--- src/rtl/serial_adder.sv ---
`default_nettype none
// ============================================================================
// Module   : serial_adder
// Purpose  : Bit-serial WIDTH-bit adder with a start/done handshake.
//            It resolves one bit per clock, LSB first.
// Revision : 1.0  initial release
// ============================================================================
module serial_adder #(
    parameter int WIDTH = 8
) (
    input  logic             clk,
    input  logic             rst,
    input  logic             start,
    input  logic [WIDTH-1:0] a,
    input  logic [WIDTH-1:0] b,
    input  logic             cin,
    output logic             busy,
    output logic             done,
    output logic [WIDTH-1:0] sum,
    output logic             cout
);

    localparam int CNT_W = (WIDTH > 1) ? $clog2(WIDTH) : 1;
    localparam int RES_W = (WIDTH > 1) ? WIDTH - 1 : 1;
    localparam logic [CNT_W-1:0] c_LAST_BIT = CNT_W'(WIDTH - 1);

    typedef enum logic [1:0] {
        S_IDLE = 2'd0,
        S_RUN  = 2'd1,
        S_DONE = 2'd2
    } state_t;

    state_t           r_state;
    logic [WIDTH-1:0] r_a_sr;
    logic [WIDTH-1:0] r_b_sr;
    logic [RES_W-1:0] r_res;
    logic             r_carry;
    logic [CNT_W-1:0] r_cnt;

    logic             w_s;
    logic             w_carry_next;
    logic [WIDTH-1:0] w_r_next;
    logic [RES_W-1:0] w_res_next;

    assign w_s          = r_a_sr[0] ^ r_b_sr[0] ^ r_carry;
    assign w_carry_next = (r_a_sr[0] & r_b_sr[0]) | (r_carry & (r_a_sr[0] ^ r_b_sr[0]));

    // The result register keeps only the upper WIDTH-1 bits; the lowest bit
    // would be shifted out unused on the completion edge.
    generate
        if (WIDTH == 1) begin : g_single_bit
            assign w_r_next   = w_s;
            assign w_res_next = r_res;
        end else begin : g_multi_bit
            assign w_r_next   = {w_s, r_res};
            assign w_res_next = w_r_next[WIDTH-1:1];
        end
    endgenerate

    always_ff @(posedge clk or posedge rst) begin
        if (rst) begin
            r_state <= S_IDLE;
            busy    <= 1'b0;
            done    <= 1'b0;
            sum     <= '0;
            cout    <= 1'b0;
            r_a_sr  <= '0;
            r_b_sr  <= '0;
            r_res   <= '0;
            r_carry <= 1'b0;
            r_cnt   <= '0;
        end else begin
            case (r_state)
                S_IDLE: begin
                    busy <= 1'b0;
                    done <= 1'b0;
                    if (start) begin
                        r_a_sr  <= a;
                        r_b_sr  <= b;
                        r_carry <= cin;
                        r_cnt   <= '0;
                        busy    <= 1'b1;
                        r_state <= S_RUN;
                    end
                end
                S_RUN: begin
                    r_carry <= w_carry_next;
                    r_a_sr  <= r_a_sr >> 1;
                    r_b_sr  <= r_b_sr >> 1;
                    r_res   <= w_res_next;
                    r_cnt   <= r_cnt + CNT_W'(1);
                    if (r_cnt == c_LAST_BIT) begin
                        sum     <= w_r_next;
                        cout    <= w_carry_next;
                        busy    <= 1'b0;
                        done    <= 1'b1;
                        r_state <= S_DONE;
                    end
                end
                S_DONE: begin
                    done <= 1'b0;
                    // A start presented during the done cycle chains straight into RUN.
                    if (start) begin
                        r_a_sr  <= a;
                        r_b_sr  <= b;
                        r_carry <= cin;
                        r_cnt   <= '0;
                        busy    <= 1'b1;
                        r_state <= S_RUN;
                    end else begin
                        r_state <= S_IDLE;
                    end
                end
                default: begin
                    busy    <= 1'b0;
                    done    <= 1'b0;
                    r_state <= S_IDLE;
                end
            endcase
        end
    end

endmodule
`default_nettype wire

--- config.mk ---
export PLATFORM = ihp-sg13g2
export DESIGN_NAME = serial_adder
export DESIGN_NICKNAME = d
export VERILOG_FILES = /design/src/rtl/serial_adder.sv
export SDC_FILE = /design/constraint.sdc
export NUM_CORES = 1
export LEC_CHECK = 0
export BUFFER_PORTS_ARGS = -buffer_cell sg13g2_buf_4
export CAP_MARGIN = 5
export CORE_ASPECT_RATIO = 0.9
export CORE_MARGIN = 20
export CORE_UTILIZATION = 32
export DETAILED_ROUTE_END_ITERATION = 10
export HOLD_SLACK_MARGIN = 0.05
export MAX_ROUTING_LAYER = Metal4
export PLACE_DENSITY = 0.48
export SLEW_MARGIN = 20
export SYNTH_ARGS = -nofsm -noshare
export SYNTH_HDL_FRONTEND = slang
export SYNTH_SLANG_ARGS = --single-unit
--- constraint.sdc ---
create_clock -name clk -period 2.43 [get_ports clk]
set_input_delay 0.486 -clock clk [delete_from_list [all_inputs] [get_ports clk]]
set_output_delay 0.486 -clock clk [all_outputs]
set_load 0.02 [all_outputs]
Word level (Yosys, flattened, before mapping)
Index checks and enable logic that the tools add are counted.

Flip-flop bits (word level): 40. Input port bits: 20. Logic and storage cells: 48.

Add/subtract/negate cells: 1. Mux-type cells: 18. Reduce and logical (&&, ||, !) cells: 7. Eq/ne operators: 7. Bitwise operators: 5.

Operators with widths (number): $pmux 8 s2 (2); $mux 8 (2); $reduce_and 2->1 (4); $mux 1 (7); $ne 2x2->1 const B (3); $pmux 2 s3 (1); $pmux 3 s2 (1); $mux 2 (2); $add 3x1->3 const B (1); $eq 3x3->1 const B (1); $mux 3 (1); $pmux 1 s3 (1); $and 1x1->1 (2); $eq 2x1->1 const B (1); $eq 2x2->1 const B (1); $logic_not 2->1 (1); $ne 2x1->1 const B (1); $pmux 1 s2 (1); $reduce_bool 2->1 (1); $reduce_or 2->1 (1); $xor 1x1->1 (2); $or 1x1->1 (1).

Depth between registers and ports, before layout
Gate-level depths: netlist (run 1).

Depth after elaboration: 4. Gate-level depth with buffers: 5. Mapped depth without buffers: 3.

Worst setup path after synthesis (run 1)
No wires, ideal clock.

Kind: in2reg. Start point: input start. End point: register r_a_sr[0]. Library setup time: 0.122 ns. Arrival: 0.996 ns. Setup slack: 1.312 ns. Stages on the path: 5. Path through: nor2b_2 > buf_8 > buf_16 > mux2_1 > mux2_1.

Word-level cells in the longest chain between the ends: 2.

RTL lines: start, declared (RTL line 13) `input logic start,`; $ne 2x1->1 (no line); $reduce_and 2->1 (no line); end signal, assigned (RTL line 88) `r_a_sr <= r_a_sr >> 1;`; end, declared (RTL line 34) `logic [WIDTH-1:0] r_a_sr;`.

Every way passes these cells. A chain may end at the register's enable or synchronous reset.

Final worst setup path (run 1)
Start point: input start. End point: register r_a_sr[1].

The elaborated chain is that of the path after synthesis.

==> out/metrics.yaml, run 1 <==
die_area_sq_um: 19950
htree_levels: 3
cap_violations: 0
min_from: "r_a_sr[7]"
antenna_cells: 0
ys_warn_count: 1
seq_area_frac_synth_pct: 59.77
p_per_area_nw_per_um2: 634.8
first_global_vias: 1240
dieHeight_um: 136.0
antenna_found_initial: 0
clockRootBuffer: "buf_4"
status: "finished, final reports clean"
drv_fanout: 0
ys_types: 19
syn_inst: 130
pin_count: 31
start_util_pct: 34.07
critical_path_class: "in -> reg"
p_leak_nw: 384.5
stdcell_area_sq_um: 3785
cts_resized: 0
timing.fmax_ghz: 0.7970
fin_crit_sh_pct: 51.63
final_nets: 196
setup_viol: 0
cts_made_buffers: 9
rsz0062_at_grt: "no"
die_w_um: 146.7
syn_area_sq_um: 3279
r2r_start: "r_state[0]"
grt-ovfl-total: 0
drt-initial-drc-count: 27
fin_tns_setup_ps: 0
cts.path.max_buffers: 2
first_pass_iters: 3
tap_cells: 0
final_antenna_net_count: 0
final_cells: 174
routedWlPerCell_um: 29.58
rows: 24
drive_gt1_share_pct: 24.14
vias: 1070
path_max_fanout: 8
synth_nets: 150
worstPathArrival_ps: 1360
hpwl_um: 3863
syn2layout_area_growth_pct: 15.44
dp.cells: 165
cts_sinks: 40
cp-start-kind: "primary input"
layout_min_cycle_time_ps: 1255
worstSetupStartpoint: "start"
ys_seq_elements: 40
viasPerCell: 6.149
grtUsageTotal_pct: 5.561
grt_first_pass_wirelength_um: 8308
synth.avg_cell_area_sq_um: 25.22
worst_ep_required_time_ps: 2540
end_kind: "register"
drc: 0
tightestPinTransition_ps: 259.3
grt_max_degree: 9
hold_viol_final: 0
routabilityCongestion: 0.5895
postCtsHoldBufs: 0
hold_path.class: "reg -> reg"
place_area_sq_um: 3654
numPortBuffers: 30
cts_setup_buffers: 0
insertion_delay_ps: 230
cts_tree: "built"
postRouteWirelength_um: 5147
irDropWorstVdd_mv: 6.140
core_sq_um: 9624
slew_violations: 0
cts.clk_slew.worst_paths_ps: 40
final.setup_skew_ps: 5.371
relSlewSlack_pct: 89.66
## placed cells by master, fill, tap and decap left out, drive strengths merged
| cell | instances |
|---|---|
| nor3 | 1 |
| nand2 | 4 |
| mux2 | 46 |
| buf | 52 |
| inv | 5 |
| a21o | 3 |
| dfrbpq | 40 |
| a21oi | 2 |
| o21ai | 6 |
| nand2b | 2 |
| xnor2 | 2 |
| nor2b | 2 |
| nor2 | 1 |
| nand3 | 8 |
## metrics by stage
stage	hold slack [ps]	power, mW	worst slack, ps	utilization, %
3_3_place_gp	278.4	2.133	949.1	37.97
4_1_cts	298.8	2.434	1159	39.33
5_1_grt	319.2	2.528	1129	39.33
2_1_floorplan	266.4	1.968	1040	-
3_5_place_dp	286.7	2.148	915.5	37.97
6_report	294.6	2.402	1175	39.33
## final timing paths
| path | end | slack (ps) | depth (start not counted) |
|---|---|---|---|
| setup / recovery | r_a_sr[1] | 1180 | 5 |
| hold / removal | r_a_sr[7] | 290 | 2 |
| setup reg to reg | sum[1] | 1240 | 4 |
| hold reg to reg | r_a_sr[7] | 290 | 2 |
| max in group asynchronous | r_a_sr[2] | 1400 | 4 |
| min in group asynchronous | sum[0] | 590 | 2 |
## cells in the mapped netlist (all sizes together)
cell	count	share of area, %
mux2	46	26
a21o	3	1.2
nor2	1	0.33
buf	8	4.7
nand2	4	0.89
nor3	1	0.28
xnor2	2	0.89
dfrbpq	40	60
nand2b	2	0.55
nand3	8	2.2
inv	5	0.83
o21ai	6	1.7
nor2b	2	0.66
a21oi	2	0.55
## layout make-up
class / instances / area, sq um
Inverter: 5 / 27.22
Sequential cell: 40 / 1960
Fill cell: 603 / 5839
Timing Repair Buffer: 43 / 529.8
Multi-Input combinational cell: 77 / 1138
Clock buffer: 9 / 130.6
## power breakdown
part / internal (mW) / switching (mW) / total [mW]
Clock: 0.136 / 0.144 / 0.280
Sequential: 1.30 / 0.116 / 1.41
Combinational: 0.435 / 0.273 / 0.708
Total: 1.87 / 0.533 / 2.40
## flip-flops by register name, indices dropped and copies added (netlist names)
| name | count |
|---|---|
| r_a_sr | 8 |
| r_b_sr | 8 |
| sum | 8 |
| r_res | 7 |
| r_cnt | 3 |
| r_state | 2 |
| busy | 1 |
| cout | 1 |
| done | 1 |
| r_carry | 1 |
## critical path, cell delays in order
cell and delay [ps]:
buf_4 70, nor2b_2 220, buf_1 260, mux2_1 210, mux2_1 110
## cell families (layout without fill, tap and decap cells)
logic type / Yosys count / count (layout) / synth area share [%]
AO/OA/AOI/OAI: 11 / 11 / 3.376
XOR/XNOR: 2 / 2 / 0.8854
buffers and inverters: 13 / 57 / 5.534
flip-flops: 40 / 40 / 59.77
multiplexers: 46 / 46 / 25.51
AND/OR/NAND/NOR: 18 / 18 / 4.925
## per-layer routing
metal	vias to the layer above	wire [um]	part of all wire [%]	global-route usage [%]
Metal2	485	2853	55	9.993
Metal1	579	-	-	-
Metal3	6	2276	44	6.386
Metal4	0	17	0.33	0
Metal5	-	0	0	-
(Power assumes the default switching activity.)
==> run 2, diff against run 1 <==
--- a/config.mk
+++ b/config.mk
@@ -5,6 +5,7 @@
 export SDC_FILE = /design/constraint.sdc
 export NUM_CORES = 1
 export LEC_CHECK = 0
+export ABC_AREA = 1
 export BUFFER_PORTS_ARGS = -buffer_cell sg13g2_buf_4
 export CAP_MARGIN = 5
 export CORE_ASPECT_RATIO = 0.9
==> constraint.sdc (replaced) <==
create_clock -name clk -period 1.3 [get_ports clk]
set_input_delay 0.26 -clock clk [delete_from_list [all_inputs] [get_ports clk]]
set_output_delay 0.26 -clock clk [all_outputs]
set_load 0.02 [all_outputs]
==> out/metrics.yaml, run 2 <==
relSlewSlack_pct: 90.49  # +0.82 points
cts.path.max_buffers: 2  # unchanged
routabilityCongestion: 0.5739  # -2.6%
core_sq_um: 9667  # +0.45%
dieHeight_um: 136.2  # +0.16%
synth_most_common_cell: "nand2_1"
die_w_um: 146.9  # +0.16%
grtUsageTotal_pct: 5.824  # +0.26 points
cts_sinks: 40  # unchanged
cts_setup_buffers: 0  # unchanged
critical_path_class: "reg -> reg"
tightestPinTransition_ps: 238.6  # -20.68 ps
synth.avg_cell_area_sq_um: 16.06  # -36%
cts_resized: 0  # unchanged
status: "finished, final reports clean"
p_leak_nw: 378.3  # -1.6%
r2r_start: "r_state[1]"
irDropWorstVdd_mv: 10.02  # +63%
drive_gt1_share_pct: 17.83  # -6.3 points
min_from: "a[7]"
postRouteWirelength_um: 5624  # +9.3%
crit_family: "buffers and inverters"
final_nets: 280  # +43%
ys_seq_elements: 40  # unchanged
whs_endpoint: "r_a_sr[7]"
grt_max_degree: 9  # unchanged
reg_top3: "r_a_sr: 8 flops, r_b_sr: 8 flops, sum: 8 flops"
cts_tree: "built"
syn2layout_area_growth_pct: 19.45
rsz0062_at_grt: "no"
fin_crit_sh_pct: 80.14
synth_comb_area_leader: "simple AND/OR/NAND/NOR gates"
ys_warn_count: 1  # unchanged
fin_tns_setup_ps: 0  # unchanged
critical-path-slowest-cell: "dfrbpq_1"
synthXorXnorAreaFrac_pct: 0  # -0.89 points
drv_fanout: 0  # unchanged
layout_min_cycle_time_ps: 1042
rows: 24  # unchanged
ys.flop_type: "dfrbpq_1"
htree_levels: 3  # unchanged
critPathMostFrequentCell: "buf_1"
start_util_pct: 34.07  # about the same
hpwl_um: 4347  # +13%
first_pass_iters: 2  # -1
tap_cells: 0  # unchanged
dp_slack_ps: 261.5  # -654.1 ps
insertion_delay_ps: 220  # about the same
drt-initial-drc-count: 38  # +41%
min_path_cells: 3  # +1
power_mw: 4.618  # +92%
routedWlPerCell_um: 21.80  # -26%
cts_made_buffers: 9  # unchanged
path_cells: "inv_1, nand2_1, buf_1, buf_1, nand2b_1, nand3_1, o21ai_1"
seq_area_frac_synth_pct: 59.50  # -0.26 points
pin_count: 31  # unchanged
holdWs_ps: 203.0  # -91.57 ps
slew_violations: 0  # unchanged
hold_path.class: "in -> reg"
vias: 1374  # +28%
p_per_area_nw_per_um2: 1174  # +85%
antenna_cells: 0  # unchanged
drc: 0  # unchanged
grt_first_pass_wirelength_um: 9086  # +9.4%
postCtsHoldBufs: 0  # unchanged
path_max_fanout: 8  # unchanged
end_kind: "register"
synthTopCellsByCount: "nand2_1 (44), dfrbpq_1 (40), inv_1 (31)"
path_buf_inv: 3  # +1
worst_ep_required_time_ps: 1390  # -1150 ps
ys_types: 15  # -4
layout_common_cells: "nand2_1 (44), dfrbpq_1 (40), buf_4 (39), inv_1 (31), o21ai_1 (27)"
antenna_found_initial: 0  # unchanged
final_common_cell: "nand2_1"
fill_cells: 617  # +2.3%
rr_worst_depth: 7  # +3
worst_slack_ps: 258.2  # -917.1 ps
worstPathArrival_ps: 1130  # -230 ps
setup_viol: 0  # unchanged
grt-ovfl-total: 0  # unchanged
r2r-end: "r_b_sr[1]"
cp-start-kind: "register"
yosysTopAreaCellShare_pct: 59.50  # -0.26 points
slowest_delay_ps: 200  # -60 ps
synthSimpleGateAreaFrac_pct: 21.60  # +17 points
rrSetupSlack_ps: 260  # -980 ps
final.setup_skew_ps: 3.312  # -2.060 ps
synth-compound-area-share_pct: 9.917  # +6.5 points
syn_area_sq_um: 3293  # +0.44%
die_area_sq_um: 20020  # +0.32%
final_antenna_net_count: 0  # unchanged
timing.fmax_ghz: 0.9599
synthMuxAreaShare_pct: 1.102  # -24 points
fin_util_pct: 40.69  # +1.4 points
clockRootBuffer: "buf_4"
syn_inst: 205  # +58%
cap_violations: 0  # unchanged
hold_viol_final: 0  # unchanged
synth_nets: 225  # +50%
first_global_vias: 1558  # +26%
yosys.area.top_type: "dfrbpq_1"
viasPerCell: 5.326  # -13%
yosys-top-cells-area: "dfrbpq_1 (60%), nand2_1 (9.7%), o21ai_1 (7.4%)"
numPortBuffers: 30  # unchanged
cts.clk_slew.worst_paths_ps: 40  # about the same
## run 2: cell types whose count changed in the layout (fill, tap and decap cells not counted), moves of 3 or more
cell,delta
a21o_1,-3
a21oi_1,+7
buf_1,+6
buf_2,+3
inv_1,+26
mux2_1,-43
nand2_1,+40
nand2b_1,+12
nand3_1,+10
nor2_1,+8
o21ai_1,+21
## run 2: area by class of cell
cell class | count | area (sq um) | area share, %
sequential | 40 | 1960 | 49.82
inverter | 31 | 168.7 | 4.290
timing repair buffer | 52 | 600.6 | 15.27
clock buffer | 9 | 130.6 | 3.321
multi-input combinational | 126 | 1074 | 27.31
## run 2: cells by family after synthesis
family | count (synthesis)
compound gates | 36
buf+inv | 39
flops | 40
mux | 2
simple gates | 88
## run 2: worst min-delay path, stage by stage
cell     delay (ps)
buf_4            60
nand2_1          40
o21ai_1          40
## run 2: power breakdown
part           internal (mW)  total (mW)  switching (mW)
registers               2.48        2.64           0.162
clock network          0.253       0.516           0.262
logic                  0.599        1.46           0.858
## run 2: per-layer routing
| layer | wire [um] | global-route usage [%] | up-vias |
|---|---|---|---|
| Metal5 | 0 | - | - |
| Metal4 | 0 | 0 | 0 |
| Metal3 | 2578 | 7.257 | 0 |
| Metal2 | 3046 | 9.681 | 585 |
| Metal1 | - | - | 789 |
## run 2: worst max-delay path by stage
| stage | to | cells past startpoint | start |
|---|---|---|---|
| 6_report | r_b_sr[1] | 7 | r_state[1] |
| 5_1_grt | r_b_sr[1] | 7 | r_state[1] |
| 4_1_cts | r_b_sr[1] | 7 | r_state[1] |
| 3_5_place_dp | r_b_sr[1] | 7 | r_state[1] |
| 3_3_place_gp | r_carry | 7 | start |
| 2_1_floorplan | busy | 1 | rst |
## run 2: stage by stage
stage | area, sq um | instances
finish | 3934 | 258
global route | 3934 | 258
CTS | 3934 | 258
detailed placement | 3803 | 249
global placement | 3803 | 249
floorplan | 3293 | 205
==> run 3, diff against run 2 <==
--- a/config.mk
+++ b/config.mk
@@ -14,7 +14,7 @@
 export DETAILED_ROUTE_END_ITERATION = 10
 export HOLD_SLACK_MARGIN = 0.05
 export MAX_ROUTING_LAYER = Metal4
-export PLACE_DENSITY = 0.48
+export PLACE_DENSITY = 0.5
 export SLEW_MARGIN = 20
 export SYNTH_ARGS = -nofsm -noshare
 export SYNTH_HDL_FRONTEND = slang
==> constraint.sdc (replaced) <==
create_clock -name clk -period 0.9 [get_ports clk]
set_input_delay 0.18 -clock clk [delete_from_list [all_inputs] [get_ports clk]]
set_output_delay 0.18 -clock clk [all_outputs]
set_load 0.02 [all_outputs]
==> out/metrics.yaml, run 3 (synthesized netlist as in run 2, its figures left out) <==
slowest_delay_ps: 200  # about the same
drive_gt1_share_pct: 24.72  # +6.9 points
hold_path.class: "in -> reg"
drc: 0  # unchanged
drt-initial-drc-count: 40  # +5.3%
htree_levels: 3  # unchanged
numPortBuffers: 30  # unchanged
antenna_cells: 0  # unchanged
cts.path.max_buffers: 2  # unchanged
pin_count: 31  # unchanged
final_nets: 293  # +4.6%
dieHeight_um: 136.2  # unchanged
routedWlPerCell_um: 20.20  # -7.4%
grt_max_degree: 9  # unchanged
cap_violations: 0  # unchanged
insertion_delay_ps: 230  # about the same
layout_min_cycle_time_ps: 838.7  # -203.1 ps
cts_tree: "built"
worstSetupStartpoint: "r_cnt[2]"
antenna_found_initial: 0  # unchanged
dp.cells: 254  # +2.0%
setup_viol: 0  # unchanged
critical_path_class: "reg -> reg"
core_sq_um: 9667  # unchanged
hold_viol_final: 0  # unchanged
critical-path-slowest-cell: "dfrbpq_2"
worst_slack_ps: 61.30  # -196.9 ps
cts_sinks: 40  # unchanged
fin_crit_sh_pct: 93.19  # +13 points
final_cells: 271  # +5.0%
relSlewSlack_pct: 93.84  # +3.4 points
final.setup_skew_ps: 4.683  # +1.371 ps
path_max_fanout: 4  # -4
grt-ovfl-total: 0  # unchanged
timing.fmax_ghz: 1.192  # +24%
slew_violations: 0  # unchanged
hpwl_um: 4228  # -2.8%
drv_fanout: 0  # unchanged
worst_ep_required_time_ps: 1000  # -390 ps
first_global_vias: 1489  # -4.4%
holdWs_ps: 121.2  # -81.80 ps
grt_first_pass_wirelength_um: 8676  # -4.5%
dp_slack_ps: 3.021  # -258.4 ps
r2r-end: "sum[1]"
first_pass_iters: 4  # +2
syn2layout_area_growth_pct: 27.00
rows: 24  # unchanged
postRouteWirelength_um: 5473  # -2.7%
cts.clk_slew.worst_paths_ps: 40  # about the same
reg_top3: "r_a_sr: 8 flops, r_b_sr: 8 flops, sum: 8 flops"
clockRootBuffer: "buf_4"
vias: 1371  # -0.22%
fill_cells: 613  # -0.65%
final_common_cell: "nand2_1"
cp-start-kind: "register"
fin_util_pct: 43.26  # +2.6 points
status: "finished, final reports clean"
layout_common_cells: "nand2_1 (42), buf_4 (41), dfrbpq_1 (38), inv_1 (29), o21ai_1 (27)"
final_antenna_net_count: 0  # unchanged
path_cells: "nand3_1, nor2_2, buf_1, nand2_1, o21ai_1"
crit_path_end: "sum[1]"
start_util_pct: 34.07  # unchanged
p_per_area_nw_per_um2: 1661  # +41%
r2r_start: "r_cnt[2]"
end_kind: "register"
irDropWorstVdd_mv: 19.34  # +93%
routabilityCongestion: 0.5737  # about the same
rrSetupSlack_ps: 60  # -200 ps
die_w_um: 146.9  # unchanged
p_leak_nw: 364.7  # -3.6%
rsz0062_at_grt: "yes"
viasPerCell: 5.059  # -5.0%
grtUsageTotal_pct: 5.639  # -0.19 points
die_area_sq_um: 20020  # unchanged
cts_made_buffers: 9  # unchanged
tightestPinTransition_ps: 154.4  # -84.15 ps
worstPathArrival_ps: 940  # -190 ps
rr_worst_depth: 5  # -2
tap_cells: 0  # unchanged
[run 3: cell count changes in the layout (fill, tap and decap cells not counted)]
cell      change
nand2_2       +2
inv_1         -2
buf_2         +6
buf_1         -2
buf_8         +7
buf_4         +2
inv_2         +2
dfrbpq_1      -2
nand2_1       -2
dfrbpq_2      +2
[run 3: per-stage QoR]
stage               power, mW  cell area (sq um)  setup TNS (ps)
floorplan               5.285               3295               0
global placement        6.120               3941               0
detailed placement      6.128               3941               0
CTS                     6.888               4075               0
global route            7.420               4182          -56.32
finish                  6.945               4182               0
[run 3: worst min-delay path by stage]
| stage | cells after the start | startpoint | end | slack [ps] |
|---|---|---|---|---|
| floorplan | 2 | r_res[3] | r_res[3] | 270 |
| global placement | 2 | r_res[0] | sum[0] | 280 |
| finish | 3 | a[7] | r_a_sr[7] | 120 |
| detailed placement | 2 | r_res[3] | r_res[3] | 280 |
| global route | 3 | a[7] | r_a_sr[7] | 100 |
| CTS | 3 | a[7] | r_a_sr[7] | 110 |
[run 3: routing by layer]
metal	global-route usage [%]	up-vias	wire length (um)
Metal5	-	-	0
Metal4	0	0	0
Metal3	6.714	0	2339
Metal2	9.801	556	3133
Metal1	-	815	-
[run 3: report_power, final]
| group | total [mW] | switching, mW | internal, mW |
|---|---|---|---|
| combinational | 2.40 | 1.30 | 1.10 |
| clock | 0.738 | 0.372 | 0.366 |
| sequential | 3.81 | 0.210 | 3.60 |
[run 3: cell type report]
type                            instances  area (sq um)  share of cell area [%]
Sequential cell                        40          1963                   46.94
Multi-Input combinational cell        126          1081                   25.86
Timing Repair Buffer                   65         834.6                   19.96
Inverter                               31         172.4                   4.121
Clock buffer                            9         130.6                   3.124
[run 3: critical path: cells and delay by family (launching register included)]
family                 cells  cell delay, ps
AOI/OAI and AO/OA          1              40
buffers and inverters      1             140
DFF                        1             200
and+or+nand+nor            3             340
[run 3: what timing repair did]
action | in CTS | in global routing
setup buffers | 0 | 8
hold buffers | 0 | 0
pin swaps | 0 | 4
endpoints found under the setup margin | 2 | 25
resized for setup | 1 | 12
